**config.mk**
```make
export PLATFORM = ihp-sg13g2
export DESIGN_NAME = instruction_fetch
export DESIGN_NICKNAME = d
export VERILOG_FILES = /design/src/rtl/fetch_pkg.sv /design/src/rtl/fetch_skid_buf.sv /design/src/rtl/instruction_fetch.sv
export SDC_FILE = /design/constraint.sdc
export NUM_CORES = 1
export LEC_CHECK = 0
export ABC_CLOCK_PERIOD_IN_PS = 2400
export BUFFER_PORTS_ARGS = -buffer_cell sg13g2_buf_4
export CAP_MARGIN = 5
export CORE_AREA = 18 18 177 180
export CTS_CLUSTER_DIAMETER = 100
export CTS_CLUSTER_SIZE = 7
export DETAILED_ROUTE_END_ITERATION = 8
export DIE_AREA = 0 0 195 198
export GPL_ROUTABILITY_DRIVEN = 0
export PLACE_DENSITY = 0.77
export SYNTH_ARGS = -nofsm -noshare
export SYNTH_HDL_FRONTEND = slang
export SYNTH_HIERARCHICAL = 1
export SYNTH_SLANG_ARGS = --single-unit
```
**constraint.sdc**
```tcl
create_clock -name clk -period 2.4 [get_ports clk]
set_input_delay 0.36 -clock clk [delete_from_list [all_inputs] [get_ports clk]]
set_output_delay 0.36 -clock clk [all_outputs]
set_load 0.03 [all_outputs]
```
**src/rtl/fetch_pkg.sv**
```systemverilog
// Shared widths, reset address and fetch-state encoding for the instruction fetch stage.
package fetch_pkg;

  localparam int INS_W_DEFAULT    = 25;
  localparam int PC_W_DEFAULT     = 20;
  localparam int RESET_PC_DEFAULT = 0;

  typedef enum logic [1:0] {
    FILL = 2'd0,
    RUN  = 2'd1,
    HOLD = 2'd2
  } fetch_state_e;

endpackage

```
**src/rtl/fetch_skid_buf.sv**
```systemverilog
// One-entry buffer that keeps the in-flight fetch word while decode is stalled.
module fetch_skid_buf
  import fetch_pkg::*;
#(
  parameter int W = INS_W_DEFAULT
) (
  input  logic         clk,
  input  logic         reset,
  input  logic         load,
  input  logic         clear,
  input  logic [W-1:0] din,
  output logic         full,
  output logic [W-1:0] data
);

  always_ff @(posedge clk or posedge reset) begin
    if (reset) begin
      full <= 1'b0;
      data <= '0;
    end else if (clear) begin
      full <= 1'b0;
    end else if (load) begin
      full <= 1'b1;
      data <= din;
    end
  end

endmodule

```
**src/rtl/instruction_fetch.sv**
```systemverilog
// PC, sequential fetch, branch redirect and IF/ID register with a skid buffer for decode stalls.
module instruction_fetch
  import fetch_pkg::*;
#(
  parameter int INS_W    = INS_W_DEFAULT,
  parameter int PC_W     = PC_W_DEFAULT,
  parameter int RESET_PC = RESET_PC_DEFAULT
) (
  input  logic             clk,
  input  logic             reset,
  output logic [PC_W-1:0]  imem_addr,
  input  logic [INS_W-1:0] imem_rdata,
  input  logic             branch,
  input  logic             zero,
  input  logic [INS_W-1:0] ext,
  input  logic [PC_W-1:0]  br_pc,
  input  logic             stall,
  output logic             id_valid,
  output logic [INS_W-1:0] id_ins,
  output logic [PC_W-1:0]  id_pc
);

  fetch_state_e     state, state_next;
  logic [PC_W-1:0]  pc;
  logic [PC_W-1:0]  f_pc;
  logic             f_valid;
  logic             taken;
  logic             advance;
  logic             skid_load;
  logic             skid_clear;
  logic             skid_full;
  logic [INS_W-1:0] skid_ins;
  logic [PC_W-1:0]  target;
  logic             unused_ext_hi;

  assign taken     = branch & zero;
  assign imem_addr = pc;

  // Offset is in words; truncating ext to PC_W keeps backward offsets correct.
  assign target        = br_pc + PC_W'(1) + ext[PC_W-1:0];
  assign unused_ext_hi = ^ext[INS_W-1:PC_W];

  always_ff @(posedge clk or posedge reset) begin
    if (reset) begin
      state <= FILL;
    end else begin
      state <= state_next;
    end
  end

  always_comb begin
    state_next = state;
    case (state)
      FILL:    state_next = (taken || stall) ? FILL : RUN;
      RUN:     state_next = taken ? FILL : (stall ? HOLD : RUN);
      HOLD:    state_next = taken ? FILL : (stall ? HOLD : RUN);
      default: state_next = FILL;
    endcase
  end

  // The word in flight is captured only on the first stall cycle; later cycles return ins[pc].
  always_comb begin
    f_valid    = (state != FILL);
    advance    = !taken && !stall;
    skid_load  = !taken && stall && (state == RUN);
    skid_clear = taken || advance;
  end

  fetch_skid_buf #(.W(INS_W)) u_skid (
    .clk   (clk),
    .reset (reset),
    .load  (skid_load),
    .clear (skid_clear),
    .din   (imem_rdata),
    .full  (skid_full),
    .data  (skid_ins)
  );

  always_ff @(posedge clk or posedge reset) begin
    if (reset) begin
      pc       <= PC_W'(RESET_PC);
      f_pc     <= '0;
      id_valid <= 1'b0;
      id_ins   <= '0;
      id_pc    <= '0;
    end else if (taken) begin
      pc       <= target;
      id_valid <= 1'b0;
    end else if (advance) begin
      id_valid <= f_valid;
      id_ins   <= skid_full ? skid_ins : imem_rdata;
      id_pc    <= f_pc;
      f_pc     <= pc;
      pc       <= pc + PC_W'(1);
    end
  end

endmodule

```
**ihp-sg13g2_excerpts/config.mk**
```make
# From ihp-sg13g2/config.mk (excerpt)
# A value set with ?= is a default, which the design's own settings replace.
export DONT_USE_CELLS += \
sg13g2_lgcp_1 \
sg13g2_sighold \
sg13g2_slgcp_1 \
sg13g2_dfrbp_2
export IO_PLACER_V ?= Metal2
export IO_PLACER_H ?= Metal3
export CORE_MARGIN ?= 17.5
export PLACE_DENSITY ?= 0.65
export MIN_ROUTING_LAYER    ?= Metal2
export MAX_ROUTING_LAYER    ?= Metal5
```
**ihp-sg13g2_excerpts/tech.lef**
```lef
# From ihp-sg13g2/lef/sg13g2_tech.lef (excerpt)
LAYER Metal1
  TYPE ROUTING ;
  DIRECTION HORIZONTAL ;
  PITCH 0.42 ;
  WIDTH 0.16 ;
END Metal1
LAYER Metal2
  TYPE ROUTING ;
  DIRECTION VERTICAL ;
  PITCH 0.48 ;
  WIDTH 0.20 ;
END Metal2
LAYER Metal3
  TYPE ROUTING ;
  DIRECTION HORIZONTAL ;
  PITCH 0.42 ;
  WIDTH 0.20 ;
END Metal3
LAYER Metal4
  TYPE ROUTING ;
  DIRECTION VERTICAL ;
  PITCH 0.48 ;
  WIDTH 0.20 ;
END Metal4
LAYER Metal5
  TYPE ROUTING ;
  DIRECTION HORIZONTAL ;
  PITCH 0.42 ;
  WIDTH 0.20 ;
END Metal5
# From ihp-sg13g2/lef/sg13g2_stdcell.lef (excerpt)
SITE CoreSite
  CLASS CORE ;
  SIZE 0.48 BY 3.78 ;
END CoreSite
```
**ihp-sg13g2_excerpts/setRC.tcl**
```tcl
# From ihp-sg13g2/setRC.tcl (excerpt)
# kohm/um and pF/um, for estimates until the routed wires are extracted.
set_layer_rc -layer Metal2 -resistance 2.53519E-03 -capacitance 1.69121E-04
set_layer_rc -layer Metal3 -resistance 1.54329E-03 -capacitance 1.82832E-04
set_layer_rc -layer Metal4 -resistance 6.31424E-04 -capacitance 1.66454E-04
set_layer_rc -layer Metal5 -resistance 6.84051E-04 -capacitance 8.57431E-05
set_wire_rc -signal -resistance 2.07259E-03 -capacitance 1.73072E-04
set_wire_rc -clock -resistance 2.48603E-03 -capacitance 1.44812E-04
```
**ihp-sg13g2_excerpts/cells.lib**
```liberty
/* An excerpt, not the whole library; the values are those that the flow read. It holds, for a
   selection of cell families, the type with the most total area after synthesis (run 1). Some cells
   of the worst setup path after synthesis (run 1) are included. Delay tables are given for some
   arcs of that path, cut to the rows and columns near its slews and loads. The other tables are
   samples, cut to their first index points. Other cells, attributes and tables are omitted. */
/* ihp-sg13g2/lib/sg13g2_stdcell_typ_1p20V_25C.lib */
library (sg13g2_stdcell_typ_1p20V_25C) {
  delay_model : table_lookup;
  capacitive_load_unit (1,pf);
  leakage_power_unit : "1pW";
  time_unit : "1ns";
  voltage_unit : "1V";
  input_threshold_pct_fall : 50;
  input_threshold_pct_rise : 50;
  nom_temperature : 25;
  nom_voltage : 1.2;
  output_threshold_pct_fall : 50;
  output_threshold_pct_rise : 50;
  slew_lower_threshold_pct_fall : 20;
  slew_lower_threshold_pct_rise : 20;
  slew_upper_threshold_pct_fall : 80;
  slew_upper_threshold_pct_rise : 80;
  operating_conditions (sg13g2_stdcell_typ_1p20V_25C) {
    process : 1;
    temperature : 25;
    voltage : 1.2;
  }
  lu_table_template (TIMING_DELAY_7x7ds1) {
    variable_1 : input_net_transition;
    variable_2 : total_output_net_capacitance;
  }
  power_lut_template (passive_POWER_7x1ds1) {
    variable_1 : input_transition_time;
  }
  cell (sg13g2_a21oi_1) {
    area : 9.072;
    cell_leakage_power : 114.477;
    pin (Y) {
      direction : "output";
      function : "!((A1*A2)+B1)";
    }
    pin (A1) {
      direction : "input";
      capacitance : 0.00301392;
    }
    pin (A2) {
      direction : "input";
      capacitance : 0.00304949;
    }
    pin (B1) {
      direction : "input";
      capacitance : 0.00287829;
    }
  }
  cell (sg13g2_and3_2) {
    area : 12.7008;
    pin (X) {
      direction : "output";
      function : "(A*B*C)";
      timing () {
        related_pin : "C";
        timing_sense : positive_unate;
        timing_type : combinational;
        cell_rise (TIMING_DELAY_7x7ds1) {
          index_1 ("0.0186, 0.0966");
          index_2 ("0.001, 0.0468");
          values ( \
            "0.125011, 0.213921", \
            "0.155033, 0.24422" \
          );
        }
      }
    }
    pin (A) {
      direction : "input";
      capacitance : 0.00255446;
    }
    pin (B) {
      direction : "input";
      capacitance : 0.00252396;
    }
    pin (C) {
      direction : "input";
      capacitance : 0.00252784;
    }
  }
  cell (sg13g2_buf_2) {
    area : 9.072;
    pin (X) {
      direction : "output";
      function : "A";
      timing () {
        related_pin : "A";
        timing_sense : positive_unate;
        timing_type : combinational;
        cell_rise (TIMING_DELAY_7x7ds1) {
          index_1 ("0.0186, 0.0966");
          index_2 ("0.001, 0.0468");
          values ( \
            "0.0560683, 0.126202", \
            "0.0935084, 0.164723" \
          );
        }
      }
    }
    pin (A) {
      direction : "input";
      capacitance : 0.00261926;
    }
  }
  cell (sg13g2_dfrbpq_1) {
    area : 48.9888;
    cell_leakage_power : 510.516;
    pin (Q) {
      direction : "output";
      function : "IQ";
    }
    pin (CLK) {
      direction : "input";
      capacitance : 0.00276968;
      internal_power () {
        rise_power (passive_POWER_7x1ds1) {
          index_1 ("0.0186, 0.0966");
          values ( \
            "0.0110468, 0.0106605" \
          );
        }
      }
    }
    pin (D) {
      direction : "input";
      capacitance : 0.00141962;
    }
    pin (RESET_B) {
      direction : "input";
      capacitance : 0.00508666;
    }
    ff (IQ,IQN) {
      clear : "RESET_B'";
      clocked_on : "CLK";
      next_state : "D";
    }
  }
  cell (sg13g2_mux2_1) {
    area : 18.144;
    cell_leakage_power : 246.339;
    pin (X) {
      direction : "output";
      function : "(!S*A0)+(S*A1)";
    }
    pin (A0) {
      direction : "input";
      capacitance : 0.00278055;
    }
    pin (A1) {
      direction : "input";
      capacitance : 0.00288461;
    }
    pin (S) {
      direction : "input";
      capacitance : 0.00505031;
    }
  }
  cell (sg13g2_nand3b_1) {
    area : 12.7008;
    pin (Y) {
      direction : "output";
      function : "!(!A_N*B*C)";
      timing () {
        related_pin : "A_N";
        timing_sense : positive_unate;
        timing_type : combinational;
        cell_fall (TIMING_DELAY_7x7ds1) {
          index_1 ("0.0186, 0.0966");
          index_2 ("0.001, 0.0234");
          values ( \
            "0.0761481, 0.214057", \
            "0.107709, 0.245637" \
          );
        }
      }
    }
    pin (A_N) {
      direction : "input";
      capacitance : 0.00222256;
    }
    pin (B) {
      direction : "input";
      capacitance : 0.00297309;
    }
    pin (C) {
      direction : "input";
      capacitance : 0.00298984;
    }
  }
  cell (sg13g2_nor2_2) {
    area : 10.8864;
    pin (Y) {
      direction : "output";
      function : "!(A+B)";
      timing () {
        related_pin : "B";
        timing_sense : negative_unate;
        timing_type : combinational;
        cell_fall (TIMING_DELAY_7x7ds1) {
          index_1 ("0.0186, 0.0966, 0.174");
          index_2 ("0.001, 0.0234");
          values ( \
            "0.0197571, 0.0476104", \
            "0.0386333, 0.0870498", \
            "0.0485818, 0.112864" \
          );
        }
      }
    }
    pin (A) {
      direction : "input";
      capacitance : 0.00580332;
    }
    pin (B) {
      direction : "input";
      capacitance : 0.00560432;
    }
  }
  cell (sg13g2_xor2_1) {
    area : 14.5152;
    pin (X) {
      direction : "output";
      function : "(A^B)";
      timing () {
        related_pin : "B";
        timing_sense : non_unate;
        timing_type : combinational;
        cell_rise (TIMING_DELAY_7x7ds1) {
          index_1 ("0.0186, 0.0966");
          index_2 ("0.001, 0.0234");
          values ( \
            "0.0503842, 0.183117", \
            "0.0767082, 0.215298" \
          );
        }
      }
    }
    pin (A) {
      direction : "input";
      capacitance : 0.00574527;
    }
    pin (B) {
      direction : "input";
      capacitance : 0.00513561;
    }
  }
}
```
# Cells and area after synthesis (run 1), for the excerpt's cell types
# synth_cells_by_type
cell,count,total_area_um2
dfrbpq_1,114,5584.7
mux2_1,61,1106.8
a21oi_1,64,580.6
xor2_1,17,246.8
buf_2,2,18.1
and3_2,1,12.7
nand3b_1,1,12.7
nor2_2,1,10.9
other types (24),315,3082.6
total,576,10655.9

# Worst setup path after synthesis (run 1), arc by arc
# OpenSTA, ideal clock, no wires.
# synth_launch
kind,input-to-reg
port_arrival_ns,0.3600
# synth_arcs
cell,arc,edge_in_out,input_transition_ns,load_cap_pF,arc_delay_ns,t_out_ns
buf_8,A -> X,fall -> fall,0.0000,0.0207,0.0611,0.4211
nand3b_1,A_N -> Y,fall -> fall,0.0227,0.0139,0.1572,0.5783
nor3_2,B -> Y,fall -> rise,0.1524,0.0140,0.1614,0.7396
and4_1,D -> X,rise -> rise,0.1347,0.0027,0.1839,0.9236
buf_2,A -> X,rise -> rise,0.0415,0.0140,0.0870,1.0105
and4_1,D -> X,rise -> rise,0.0410,0.0087,0.1762,1.1868
buf_8,A -> X,rise -> rise,0.0639,0.0140,0.0830,1.2697
and4_2,D -> X,rise -> rise,0.0228,0.0109,0.1909,1.4606
and3_2,C -> X,rise -> rise,0.0610,0.0114,0.1616,1.6222
nand3_1,C -> Y,rise -> fall,0.0544,0.0050,0.0939,1.7161
xor2_1,B -> X,fall -> rise,0.0934,0.0058,0.1050,1.8211
nor2_2,B -> Y,rise -> fall,0.0868,0.0023,0.0389,1.8600
or3_1,C -> X,fall -> fall,0.0246,0.0014,0.1163,1.9763
# synth_capture
t_arrival_ns,1.9763
t_required_ns,2.2788
path_slack_ns,0.3024

==> results of run 1 <==
==> flip-flops by register name (all words and copies together), names as in the netlist <==
register	cells
id_ins	25
f_pc	20
imem_addr	20
id_pc	20
u_skid/full	1
state	2
u_skid/data	25
id_valid	1
==> power groups by stage <==
stage                     clock network [uW]  registers, uW  logic (uW)
after floorplan                            0           3620         484
after global placement                     0           3430        1210
after detailed placement                   0           3450        1240
after CTS                               2780           3440        1250
after global routing                    2900           3480        1320
final                                   2750           3430        1220
==> kinds of logic after synthesis <==
group | Yosys count | synth area share [%]
and+or+nand+nor | 183 | 14.7
DFF | 114 | 52.4
AOI/OAI and AO/OA | 109 | 9.72
muxes | 66 | 11.3
xor gates and xnor gates | 56 | 7.63
buffers and inverters | 48 | 4.24
==> stage by stage <==
| step | instances | setup WS, ps |
|---|---|---|
| finish | 787 | 340 |
| global route | 787 | 183 |
| CTS | 787 | 327 |
| detailed placement | 724 | 135 |
| global placement | 724 | 226 |
| floorplan | 576 | 302 |
==> final timing paths <==
path | end | slack, ps | depth (start not counted)
worst max-delay path | imem_addr[19] | 340 | 10
worst max register to register | imem_addr[19] | 340 | 10
min in group asynchronous | u_skid/data[2] | 360 | 2
max in group asynchronous | f_pc[3] | 1470 | 4
worst min register to register | id_ins[10] | 300 | 2
worst min-delay path | u_skid/data[21] | 190 | 2
==> area by class of cell <==
type,count,area share [%]
clock buffer,49,10.6
sequential,114,39.4
clock inverter,14,0.537
inverter,14,0.537
multi-input combinational,414,32.6
timing repair buffer,182,16.4
==> critical path: cells and delay by family (launching register included) <==
family | cells | cell delay, ps
AND/OR/NAND/NOR | 9 | 1590
XOR/XNOR | 1 | 120
flip-flops | 1 | 240
==> per-layer routing <==
metal / global-route usage, % / wire length (um) / vias up
Metal1: - / - / 2469
Metal2: 18.0 / 10900 / 2158
Metal5: 0 / 0 / -
Metal4: 0.0116 / 250 / 0
Metal3: 12.4 / 10000 / 63
==> synth_stat cells (all sizes together) <==
master	n	share of area [%]
xor2	17	2.3
and4	5	0.70
mux2	66	11
nand3b	1	0.12
and3	1	0.12
nor2b	29	2.5
or3	2	0.24
buf	34	3.5
a221oi	4	0.54
o21ai	33	2.8
xnor2	39	5.3
nor2	51	3.5
dfrbpq	114	52
a22oi	2	0.20
nor3	12	1.1
a21oi	64	5.4
a21o	6	0.72
and2	7	0.60
nand2	42	2.9
or2	9	0.77
nand3	14	1.2
nand2b	2	0.17
nand4	8	0.82
inv	14	0.72
==> metrics.cfg, run 1 <==
[run_status]
status = finished, violations left
violations = fanout limit

[setup_path]
worst_setup_path_end_kind = flop
critPathLaunchType = flop
crit_top_cell = and4_1
path_cells = nand3b_1 -> nor3_2 -> and4_1 -> and4_1 -> and4_2 -> and3_2 -> nand3_1 -> xor2_1 -> nor2_2 -> or3_1
worstPathArrival_ps = 2300
path_max_fanout = 6
crit_path_max_incr_delay_ps = 260
reg2reg_from = imem_addr[1]
path_class = reg2reg
slowest_stage = and4_1
crit_start = imem_addr[1]
crit_required_ps = 2640

[pwr]
total_power_uw = 7400
netSwitchingFraction_pct = 21.5
p_int_uw = 5810
vdd_drop_max_uv = 4220
seqPwrFrac_pct = 46.3
pwr-share-comb_pct = 16.5
clockPowerShare_pct = 37.1
p_sw_uw = 1590
power_leakage_uw = 0.820
powerDensity_nw_per_um2 = 522

[grt]
antenna_found_initial = 0
grt_overflow = 0
grt_pass1_vias = 5056
grtUsageTotal_pct = 7.45
grt_pass1_wl_um = 33400
grt_max_degree = 17

[layout]
mostFrequentLayoutCell = buf_4
post-route-util_pct = 56.4
nNetsFinal = 850
n_antenna_cell = 0
regArea_um2 = 5580
final_area_um2 = 14200
layout-drive-gt1-share_pct = 25.2
nFillCells = 1259
multi_input_area_um2 = 4620
layout_common_cells = buf_4 (135), dfrbpq_1 (114), a21oi_1 (64)
area_growth_pct = 33.1

[timing]
fmax_mhz = 485
worst_pin_slew_ps = 542
drv_fanout = 1
finalHoldViolCount = 0
rsz0062_at_grt = false
clock_skew_ps = 12.8
maxSlewHeadroom_pct = 78.4
setup_tns_ps = 0
period_share_pct = 85.8
final_max_slew_viol_count = 0
final-setup-viol-count = 0
whs_ps = 191
period_needed_ps = 2060

[drt]
initialDrtViolationCount = 233
avgViaCountPerCell = 5.96
drt-total-wl_um = 21100
drc = 0
ant_nets = 0
wl_per_cell_um = 26.8
drt_pass1_iterations = 4
vias = 4690

[synth]
ys.warnings.count = 4
netlist_instances = 576
yosys_register_bits = 114
synthDistinctLibCells = 32
seq_area_frac_synth_pct = 52.4
synth_nets = 651
synth.avg_cell_area_um2 = 18.5
syn_area_um2 = 10700

[place]
portBuffers = 135
placed_cell_area_um2 = 12600
dp_hpwl_um = 16500

[clock_network]
clock_latency_ps = 370
clockBufferDepth = 3
cts_resized = 0
cts_tree = built
cts.htree.levels = 5
clock-sinks = 114
post-cts-setup-buffers = 0
numCtsBuffers = 49
hold_buffers = 0
cts_root_buf = buf_8
clkTransAtPathRegs_ps = 20

[die]
fp.dieW_um = 195
die_area_um2 = 38600
initial_core_util_pct = 42.4
core_um2 = 25100
die_h_um = 198
n_tap_cell = 0
rows = 42
boundaryPins = 141

[worst_hold_path]
min_path_type = in2reg
min_from = imem_rdata[21]

[flow_run]
cap_violations = 0

Note: power is estimated with default switching activity, not from simulation.
==> run 2, diff against run 1 <==
--- a/config.mk
+++ b/config.mk
@@ -5,16 +5,16 @@
 export SDC_FILE = /design/constraint.sdc
 export NUM_CORES = 1
 export LEC_CHECK = 0
-export ABC_CLOCK_PERIOD_IN_PS = 2400
+export ABC_CLOCK_PERIOD_IN_PS = 2350
 export BUFFER_PORTS_ARGS = -buffer_cell sg13g2_buf_4
 export CAP_MARGIN = 5
-export CORE_AREA = 18 18 177 180
+export CORE_AREA = 18 18 183 186
 export CTS_CLUSTER_DIAMETER = 100
 export CTS_CLUSTER_SIZE = 7
 export DETAILED_ROUTE_END_ITERATION = 8
-export DIE_AREA = 0 0 195 198
+export DIE_AREA = 0 0 201 204
 export GPL_ROUTABILITY_DRIVEN = 0
-export PLACE_DENSITY = 0.77
+export PLACE_DENSITY = 0.71
 export SYNTH_ARGS = -nofsm -noshare
 export SYNTH_HDL_FRONTEND = slang
 export SYNTH_HIERARCHICAL = 1
==> constraint.sdc (replaced) <==
create_clock -name clk -period 2.35 [get_ports clk]
set_input_delay 0.3525 -clock clk [delete_from_list [all_inputs] [get_ports clk]]
set_output_delay 0.3525 -clock clk [all_outputs]
set_load 0.03 [all_outputs]
==> run 2 against run 1 <==
Non-clock buffer count up 5; largest cell class unchanged; register-to-register slack worse by 80 ps; flip-flop and latch count unchanged; worst hold slack about the same; first-iteration DRC count up 0.86%; final area up 0.15%; the run still ends with fanout limit unresolved.
==> metrics.cfg, run 2 (synthesis gave the netlist of run 1 again) <==
[worst_hold_path]
holdPathStages = 2  ; unchanged
min_from = imem_rdata[1]
min_path_type = in2reg

[die]
die_h_um = 204  ; +3.0%
boundaryPins = 141  ; unchanged
initial_core_util_pct = 38.9  ; -3.5 points
fp.dieW_um = 201  ; +3.1%
rows = 44  ; +4.8%
die_area_um2 = 41000  ; +6.2%
core_um2 = 27400  ; +8.9%
n_tap_cell = 0  ; unchanged

[setup_path]
rr_worst_depth = 10  ; unchanged
worst_setup_path_end_kind = flop
r2r_slack_ps = 260  ; -80 ps
path_class = reg2reg
crit_start = imem_addr[1]
path_max_fanout = 6  ; unchanged
path_cells = nand3b_1 -> nor3_2 -> and4_1 -> and4_1 -> and4_2 -> and3_2 -> nand3_1 -> xor2_1 -> nor2_2 -> or3_1
crit_top_cell = and4_1
worstPathArrival_ps = 2320  ; +20 ps
reg2reg_from = imem_addr[1]
slowest_stage = and4_1
critPathLaunchType = flop
crit_required_ps = 2590  ; -50 ps
crit_path_max_incr_delay_ps = 270  ; about the same

[layout]
layout_common_cells = buf_4 (135), dfrbpq_1 (114), a21oi_1 (64)
layout-drive-gt1-share_pct = 25.0  ; -0.16 points
area_growth_pct = 33.3
multi_input_area_um2 = 4620  ; unchanged
regArea_um2 = 5580  ; unchanged
n_antenna_cell = 0  ; unchanged
nFillCells = 1485  ; +18%
final_area_um2 = 14200  ; +0.15%
nNetsFinal = 855  ; +0.59%
mostFrequentLayoutCell = buf_4
top_regs = id_ins x25, u_skid/data x25

[timing]
setup_tns_ps = 0  ; unchanged
final-setup-viol-count = 0  ; unchanged
worst_pin_slew_ps = 434  ; -108 ps
clock_skew_ps = 6.43  ; -6.36 ps
rsz0062_at_grt = false
maxSlewHeadroom_pct = 82.7  ; +4.3 points
final_max_slew_viol_count = 0  ; unchanged
drv_fanout = 1  ; unchanged
period_needed_ps = 2090  ; +26.4 ps
period_share_pct = 88.8  ; +2.9 points
finalHoldViolCount = 0  ; unchanged
fmax_mhz = 479  ; -1.3%
setup_slack_ps = 263  ; -76.4 ps

[grt]
grt_pass1_wl_um = 32800  ; -2.0%
grt_overflow = 0  ; unchanged
grtUsageTotal_pct = 6.83  ; -0.62 points
antenna_found_initial = 0  ; unchanged
grt_max_degree = 17  ; unchanged
grt_pass1_vias = 4991  ; -1.3%

[drt]
wl_metal2_um = 11300  ; +3.9%
avgViaCountPerCell = 5.82  ; -2.4%
route.metal3.wl_um = 9740  ; -2.6%
wl_metal4_um = 220  ; -12%
drt_pass1_iterations = 4  ; unchanged
vias = 4607  ; -1.8%
ant_nets = 0  ; unchanged
initialDrtViolationCount = 235  ; +0.86%
wl_per_cell_um = 26.8  ; about the same
drt-total-wl_um = 21200  ; +0.60%
drc = 0  ; unchanged

[clock_network]
clockBufferDepth = 3  ; unchanged
cts.htree.levels = 5  ; unchanged
clock_latency_ps = 360  ; about the same
cts_resized = 0  ; unchanged
numCtsBuffers = 49  ; unchanged
clkTransAtPathRegs_ps = 20  ; about the same
cts_root_buf = buf_8
post-cts-setup-buffers = 0  ; unchanged
hold_buffers = 0  ; unchanged
clock-sinks = 114  ; unchanged
cts_tree = built

[pwr]
powerDensity_nw_per_um2 = 531  ; +1.8%
p_sw_uw = 1610  ; +1.3%
vdd_drop_max_uv = 3540  ; -16%
seqPwrFrac_pct = 46.4  ; about the same
p_int_uw = 5940  ; +2.1%
netSwitchingFraction_pct = 21.3  ; -0.13 points
pwr-share-comb_pct = 16.5  ; about the same
clockPowerShare_pct = 37.1  ; about the same
power_leakage_uw = 0.946  ; +15%

[place]
dp_hpwl_um = 16700  ; +0.77%
placed_cell_area_um2 = 12600  ; +0.17%
portBuffers = 135  ; unchanged
pre_cts_ws_ps = 85.7  ; -48.9 ps

[flow_run]
cap_violations = 0  ; unchanged

[run_status]
violations = fanout limit
status = finished, violations left

## run 2: path summary, 6_finish.rpt
kind | to
setup / recovery | imem_addr[19]
hold / removal | u_skid/data[1]
setup reg to reg | imem_addr[19]
hold reg to reg | id_ins[21]
max in group asynchronous | id_pc[6]
min in group asynchronous | u_skid/data[14]
## run 2: layer usage
metal   share of wire, %  up-vias  track usage, %
Metal5                 0        -               0
Metal4               1.0        0               0
Metal3                46       47            11.5
Metal2                53     2067            16.3
Metal1                 -     2493               -
## run 2: power by group through the flow
stage | registers [uW] | logic (uW) | clock network, uW
2_1_floorplan | 3700 | 494 | 0
4_1_cts | 3510 | 1270 | 2830
3_5_place_dp | 3520 | 1260 | 0
5_1_grt | 3550 | 1340 | 2930
6_report | 3500 | 1250 | 2800
3_3_place_gp | 3500 | 1240 | 0
## run 2: critical path: cells and delay by family (launching register included)
kind                      cells  cell delay, ps
xor gates and xnor gates      1             110
DFF                           1             240
and+or+nand+nor               9            1630
## run 2: area by class of cell
type / instances / area share [%]
flip-flops and latches: 114 / 39.3
clock buffers: 49 / 10.6
multi-input cells: 414 / 32.5
clock inverters: 14 / 0.536
inverters: 14 / 0.536
repair buffers: 187 / 16.5
## run 2: stage by stage
step	util, %	total power [uW]	cells	hold slack (ps)
after floorplan	-	4190	576	273
after global placement	46.1	4740	729	296
after detailed placement	46.1	4780	729	295
after CTS	51.9	7600	792	160
after global routing	51.9	7820	792	164
final	51.9	7550	792	192
